--- config.mk ---
export PLATFORM = asap7
export DESIGN_NAME = multdiv_seq
export DESIGN_NICKNAME = d
export VERILOG_FILES = /design/src/rtl/multdiv_seq.sv
export SDC_FILE = /design/constraint.sdc
export NUM_CORES = 1
export LEC_CHECK = 0
export BUFFER_PORTS_ARGS = -buffer_cell BUFx2_ASAP7_75t_R
export CORE_MARGIN = 1.2
export CORE_UTILIZATION = 45
export CORNER = BC
export CTS_CLUSTER_SIZE = 30
export DETAILED_ROUTE_END_ITERATION = 10
export SLEW_MARGIN = 5
export SYNTH_ARGS = -nofsm -noshare
export SYNTH_HDL_FRONTEND = slang
export SYNTH_SLANG_ARGS = --single-unit
--- constraint.sdc ---
# times in ps, capacitances in fF
create_clock -name clk -period 590 [get_ports clk]
set_input_delay 177 -clock clk [delete_from_list [all_inputs] [get_ports clk]]
set_output_delay 177 -clock clk [all_outputs]
set_load 5 [all_outputs]
--- src/rtl/multdiv_seq.sv ---
// Purpose : iterative signed 32-bit multiply / divide sequencer driving an external thermometer step register.
// Latency : 34 cycles from the ctrl edge to the data_resultRDY pulse (1 cycle for zero operands with MULTDIV_EARLY_ZERO_EN).
// Backpressure: none; ctrl pulses outside IDLE are dropped, the result is a one-cycle pulse and is not queued.
//
// Ports:
//   clk, reset                    rising-edge clock, asynchronous active-high reset
//   ctrl_MULT, ctrl_DIV           start pulses (both high -> multiply)
//   data_operandA/B               signed multiplicand/dividend, multiplier/divisor
//   step_therm                    thermometer count from the step register (MSB set = all steps done)
//   ctr_clr, ctr_run              clear / shift requests to the step register
//   data_result, data_exception   product low word or quotient, overflow / divide-by-zero flag
//   data_resultRDY                one-cycle result-valid pulse
// Optional build macro: MULTDIV_EARLY_ZERO_EN (zero operand finishes one cycle after the ctrl edge).
module multdiv_seq #(
    parameter int WIDTH = 32
) (
    input  logic             clk,
    input  logic             reset,
    input  logic             ctrl_MULT,
    input  logic             ctrl_DIV,
    input  logic [WIDTH-1:0] data_operandA,
    input  logic [WIDTH-1:0] data_operandB,
    input  logic [WIDTH-1:0] step_therm,
    output logic             ctr_clr,
    output logic             ctr_run,
    output logic [WIDTH-1:0] data_result,
    output logic             data_exception,
    output logic             data_resultRDY
);

    typedef enum logic [2:0] {IDLE, CLEAR, RUN, ZERO, DONE} state_t;

    state_t state, state_nxt;

    logic                 start, start_div, early_zero, steps_done;
    logic [WIDTH:0]       mag_a, mag_b;
    logic                 op_div, neg, b_zero;
    logic [WIDTH:0]       mcand;       // multiplicand (MULT) or divisor (DIV) magnitude
    logic [2*WIDTH-1:0]   acc;         // {partial product hi, multiplier} or {remainder, dividend/quotient}
    logic [WIDTH:0]       addend, mul_sum, rem_sh;
    logic [WIDTH+1:0]     diff;
    logic [2*WIDTH-1:0]   mul_next, div_next, prod_s;
    logic [WIDTH:0]       quo_s;
    logic [WIDTH-1:0]     fin_result;
    logic                 fin_exc;
    logic                 unused_bits;

    assign start      = ctrl_MULT | ctrl_DIV;
    assign start_div  = ctrl_DIV & ~ctrl_MULT;
    assign steps_done = step_therm[WIDTH-1];

`ifdef MULTDIV_EARLY_ZERO_EN
    assign early_zero = (data_operandA == '0) || (data_operandB == '0);
`else
    assign early_zero = 1'b0;
`endif

    // Magnitudes are formed one bit wider so that |0x80000000| does not wrap.
    assign mag_a = data_operandA[WIDTH-1] ? ({(WIDTH+1){1'b0}} - {1'b1, data_operandA})
                                          : {1'b0, data_operandA};
    assign mag_b = data_operandB[WIDTH-1] ? ({(WIDTH+1){1'b0}} - {1'b1, data_operandB})
                                          : {1'b0, data_operandB};

    // Shift-add step: add multiplicand into the high half when the multiplier LSB is set, then shift right.
    assign addend   = acc[0] ? mcand : '0;
    assign mul_sum  = {1'b0, acc[2*WIDTH-1:WIDTH]} + addend;
    assign mul_next = {mul_sum, acc[WIDTH-1:1]};

    // Restoring step: shift the next dividend bit into the remainder, subtract if it fits.
    assign rem_sh   = {acc[2*WIDTH-1:WIDTH], acc[WIDTH-1]};
    assign diff     = {1'b0, rem_sh} - {1'b0, mcand};
    assign div_next = diff[WIDTH+1] ? {rem_sh[WIDTH-1:0], acc[WIDTH-2:0], 1'b0}
                                    : {diff[WIDTH-1:0],   acc[WIDTH-2:0], 1'b1};

    // Sign is applied once, after all iterations.
    assign prod_s = neg ? ({(2*WIDTH){1'b0}} - acc) : acc;
    assign quo_s  = neg ? ({(WIDTH+1){1'b0}} - {1'b0, acc[WIDTH-1:0]}) : {1'b0, acc[WIDTH-1:0]};

    always_comb begin
        fin_result = '0;
        fin_exc    = 1'b0;
        if (op_div) begin
            if (b_zero) begin
                fin_result = '0;
                fin_exc    = 1'b1;
            end else begin
                fin_result = quo_s[WIDTH-1:0];
                fin_exc    = quo_s[WIDTH] ^ quo_s[WIDTH-1];   // only +2^31 (MIN / -1) lands here
            end
        end else begin
            fin_result = prod_s[WIDTH-1:0];
            fin_exc    = (prod_s[2*WIDTH-1:WIDTH] != {WIDTH{prod_s[WIDTH-1]}});
        end
    end

    assign unused_bits = ^{diff[WIDTH], step_therm[WIDTH-2:0]};

    always_ff @(posedge clk or posedge reset) begin
        if (reset) begin
            state <= IDLE;
        end else begin
            state <= state_nxt;
        end
    end

    always_comb begin
        state_nxt      = state;
        ctr_clr        = 1'b0;
        ctr_run        = 1'b0;
        data_resultRDY = 1'b0;
        case (state)
            IDLE:  if (start) state_nxt = early_zero ? ZERO : CLEAR;
            CLEAR: begin
                ctr_clr   = 1'b1;
                state_nxt = RUN;
            end
            RUN: begin
                if (steps_done) state_nxt = DONE;
                else            ctr_run   = 1'b1;
            end
            ZERO:  state_nxt = DONE;
            DONE: begin
                data_resultRDY = 1'b1;
                state_nxt      = IDLE;
            end
            default: state_nxt = IDLE;
        endcase
    end

    always_ff @(posedge clk or posedge reset) begin
        if (reset) begin
            op_div         <= 1'b0;
            neg            <= 1'b0;
            b_zero         <= 1'b0;
            mcand          <= '0;
            acc            <= '0;
            data_result    <= '0;
            data_exception <= 1'b0;
        end else begin
            if (state == IDLE && start) begin
                op_div <= start_div;
                neg    <= data_operandA[WIDTH-1] ^ data_operandB[WIDTH-1];
                b_zero <= (data_operandB == '0);
                mcand  <= start_div ? mag_b : mag_a;
                acc    <= {{WIDTH{1'b0}}, (start_div ? mag_a[WIDTH-1:0] : mag_b[WIDTH-1:0])};
            end
            if (state == RUN) begin
                if (steps_done) begin
                    data_result    <= fin_result;
                    data_exception <= fin_exc;
                end else begin
                    acc <= op_div ? div_next : mul_next;
                end
            end
            if (state == ZERO) begin
                data_result    <= '0;
                data_exception <= op_div & b_zero;
            end
        end
    end

endmodule

==> results.ini <==
[setup_path]
path_max_fanout = 31
crit_family = compound AO/OA/AOI/OAI gates
crit_path_max_incr_delay_ps = 85
worstPathArrival_ps = 530
critPathMostFrequentCell = AO21x1
path_class = reg2reg
worstPathRequired_ps = 643
path_cells = XNOR2x2 -> AND2x2 -> AO32x1 -> AO21x1 -> AO21x1 -> AO221x1 -> AO21x1 -> AO21x1 -> AND2x2 -> XNOR2x2 -> AO222x2
start_kind = register
rrSetupSlack_ps = 113
path_buf_inv = 0
crit_slowest_cell = AO21x1
critPathCaptureType = register

[route]
dr.first_iter.drc_count = 438
drt-m2-wl_um = 2425
drc_errors = 0
drt_wl_total_um = 6050
viasPerCell = 8.354
ant_nets = 0
vias = 18160
wl_m3_um = 2930
route.m4.wl_um = 540
first_pass_iters = 6
wire_per_inst_um = 2.783

[timing]
fin_crit_sh = 0.8080
tightest_slew_ps = 220.8
max_clock_freq_mhz = 2098
slew_violations = 0
rsz0062_at_grt = false
final.min_clock_period_ps = 476.7
maxSlewHeadroom = 0.3101
final-setup-viol-count = 0
skew_ps = 15.91
tns_ps = 0
hold_viol_final = 0

[clock_network]
cts_buffers = 17
cts-resized-gates = 0
cts_sinks = 135
cts_hold_buf = 0
clk_path_buf_depth = 2
cts_tree = done
path_clk_slew_ps = 11
clk_latency_ps = 72
htree_levels = 4
root_buffer = BUFx8
post-cts-setup-buffers = 0

[finish]
n_antenna_cell = 0
drive_gt1_frac = 0.4193
nFillCells = 2650
fin_util = 0.4897
nets = 2097
syn2layout_area_growth_pct = 7.390

[place]
place.detailed.hpwl_um = 4605
gp_congestion = 0.5973
io_buffers = 104

[floorplanning]
placement_rows = 83
die_y_um = 25.04
core_region_area_sq_um = 505.8
dieArea_sq_um = 627.0
io-pin-count = 136
start_util = 0.4560
die_w_um = 25.04

[synthesis]
synth-seq-area-share = 0.2219
synth-async-reset-ratio = 1.000
yosysUniqueCellTypes = 47
synth_area_sq_um = 230.6
synth_warnings = 1
netlist_instances = 1878
syn_avg_cell_area_sq_um = 0.1228
ys_ff_latch = 135
yosys_most_used_dff = DFFASRHQNx1

[global_route]
grt_pass1_wl_um = 9001
grt_max_degree = 89
grt_usage = 0.1162
grt.overflow.total = 0
grt_pass1_vias = 15660

[power]
power_density_nw_per_um2 = 19660
leakagePower_nw = 159.8
worst_ir_drop_vdd_mv = 4.290

[hold_path]
hold_path.class = reg2reg

[run_status]
outcome = completed

[run]
drv_cap = 0

report_power, final:
part           internal [W]  switching [W]  total [W]
clock network      0.000285       0.000203   0.000489
logic               0.00187        0.00153    0.00339
registers          0.000572       0.000416   0.000988
kinds of logic (layout without fill, tap and decap cells):
family	count (synthesis)	after routing	synth area share
AO/OA/AOI/OAI	548	548	0.2623
flip-flops	135	135	0.2219
buffers and inverters	305	301	0.07845
XOR/XNOR	254	254	0.1767
other	1	135	0.0001896
adder cells (fa/ha/maj)	37	37	0.02168
AND/OR/NAND/NOR	598	598	0.2387
cell usage after synthesis (6+ instances only):
| cell | n | area share |
|---|---|---|
| OR3x1 | 65 | 0.025 |
| BUFx2 | 151 | 0.048 |
| AO221x1 | 26 | 0.016 |
| AND3x1 | 70 | 0.027 |
| XNOR2x2 | 225 | 0.16 |
| OR2x2 | 52 | 0.020 |
| OR4x1 | 14 | 0.0062 |
| INVx1 | 148 | 0.028 |
| AO22x1 | 12 | 0.0068 |
| OA211x2 | 74 | 0.037 |
| AND4x1 | 46 | 0.020 |
| OR5x1 | 8 | 0.0040 |
| AND2x2 | 152 | 0.058 |
| AOI21x1 | 20 | 0.010 |
| NOR3x1 | 7 | 0.0049 |
| AO222x2 | 9 | 0.0068 |
| AND5x1 | 19 | 0.0096 |
| AOI211x1 | 6 | 0.0046 |
| AO21x1 | 204 | 0.077 |
| NAND2x1 | 108 | 0.041 |
| DFFASRHQNx1 | 135 | 0.22 |
| OA31x2 | 6 | 0.0057 |
| OA21x2 | 93 | 0.041 |
| NOR2x1 | 50 | 0.019 |
| OAI22x1 | 32 | 0.020 |
| OAI21x1 | 25 | 0.013 |
| MAJx2 | 35 | 0.020 |
| AO32x1 | 30 | 0.015 |
| XOR2x2 | 27 | 0.019 |
worst register-to-register path, stage by stage, from the launching register on:
cell and delay (ps):
DFFASRHQNx1 76, XNOR2x2 42, AND2x2 18, AO32x1 23, AO21x1 23, AO21x1 25
AO221x1 31, AO21x1 32, AO21x1 87, AND2x2 54, XNOR2x2 18, AO222x2 30
cell usage in the layout (no fill, tap or decap), types with 4 or more instances in the layout:
| cell | count |
|---|---|
| OR5x1 | 8 |
| AO222x2 | 9 |
| OAI22x1 | 32 |
| OA211x2 | 74 |
| AO21x1 | 204 |
| AND3x1 | 70 |
| OAI21x1 | 25 |
| NOR2x1 | 50 |
| OA31x2 | 6 |
| CKINVDCx6p67 | 5 |
| AND4x1 | 46 |
| OR2x2 | 52 |
| OR4x1 | 14 |
| AOI21x1 | 20 |
| NOR3x1 | 7 |
| AND5x1 | 19 |
| BUFx2 | 105 |
| XOR2x2 | 27 |
| AO22x1 | 12 |
| AO221x1 | 26 |
| INVx1 | 147 |
| BUFx16f | 16 |
| AO32x1 | 30 |
| NAND2x1 | 108 |
| DFFASRHQNx1 | 135 |
| OR3x1 | 65 |
| TIEHIx1 | 135 |
| MAJx2 | 35 |
| BUFx6f | 4 |
| XNOR2x2 | 225 |
| AOI211x1 | 6 |
| BUFx3 | 12 |
| OA21x2 | 93 |
| AND2x2 | 152 |
path summary, 6_finish.rpt:
check | start | to | cells after the start
max | acc[37] | acc[44] | 11
min | data_result[9] | data_result[9] | 1
max reg2reg | acc[37] | acc[44] | 11
min reg2reg | data_result[9] | data_result[9] | 1
max in group asynchronous | reset | mcand[15] | 3
min in group asynchronous | reset | data_result[21] | 2
metrics by stage:
stage | area, sq um | total power, W | hold WS (ps) | std cells | setup WS, ps
after floorplan | 236.5 | 0.004034 | 37.25 | 2012 | 110.0
after global placement | 239.0 | 0.004347 | 38.44 | 2142 | 77.40
after detailed placement | 239.0 | 0.004359 | 38.63 | 2142 | 75.41
after CTS | 247.7 | 0.004850 | 38.84 | 2174 | 132.5
after global routing | 247.7 | 0.005033 | 39.55 | 2174 | 105.1
final | 247.7 | 0.004870 | 38.59 | 2174 | 113.3
metal layers:
metal  up-vias  share of wire  track usage
M3        1010           0.48       0.2300
M5           2          0.025      0.02652
M2       10390           0.40       0.2799
M6           0              0            0
M7           -              0            0
M1        6652              -            -
M4         106          0.089      0.03005
area by class of cell:
type	instances	area, sq um	area share
clock inverter	14	3.281	0.01324
clock buffer	18	5.380	0.02172
tie	135	5.905	0.02384
tap	166	4.841	0.01954
inverter	149	6.561	0.02649
sequential	135	51.18	0.2066
timing repair buffer	120	9.215	0.03720
multi-input combinational	1437	161.3	0.6513
flip-flops by register name, summed over array words and instances, names as in the netlist:
register / cells
acc: 64
b_zero: 1
data_exception: 1
data_result: 32
mcand: 32
neg: 1
op_div: 1
state: 3
Power figures use the tool's default switching activity.
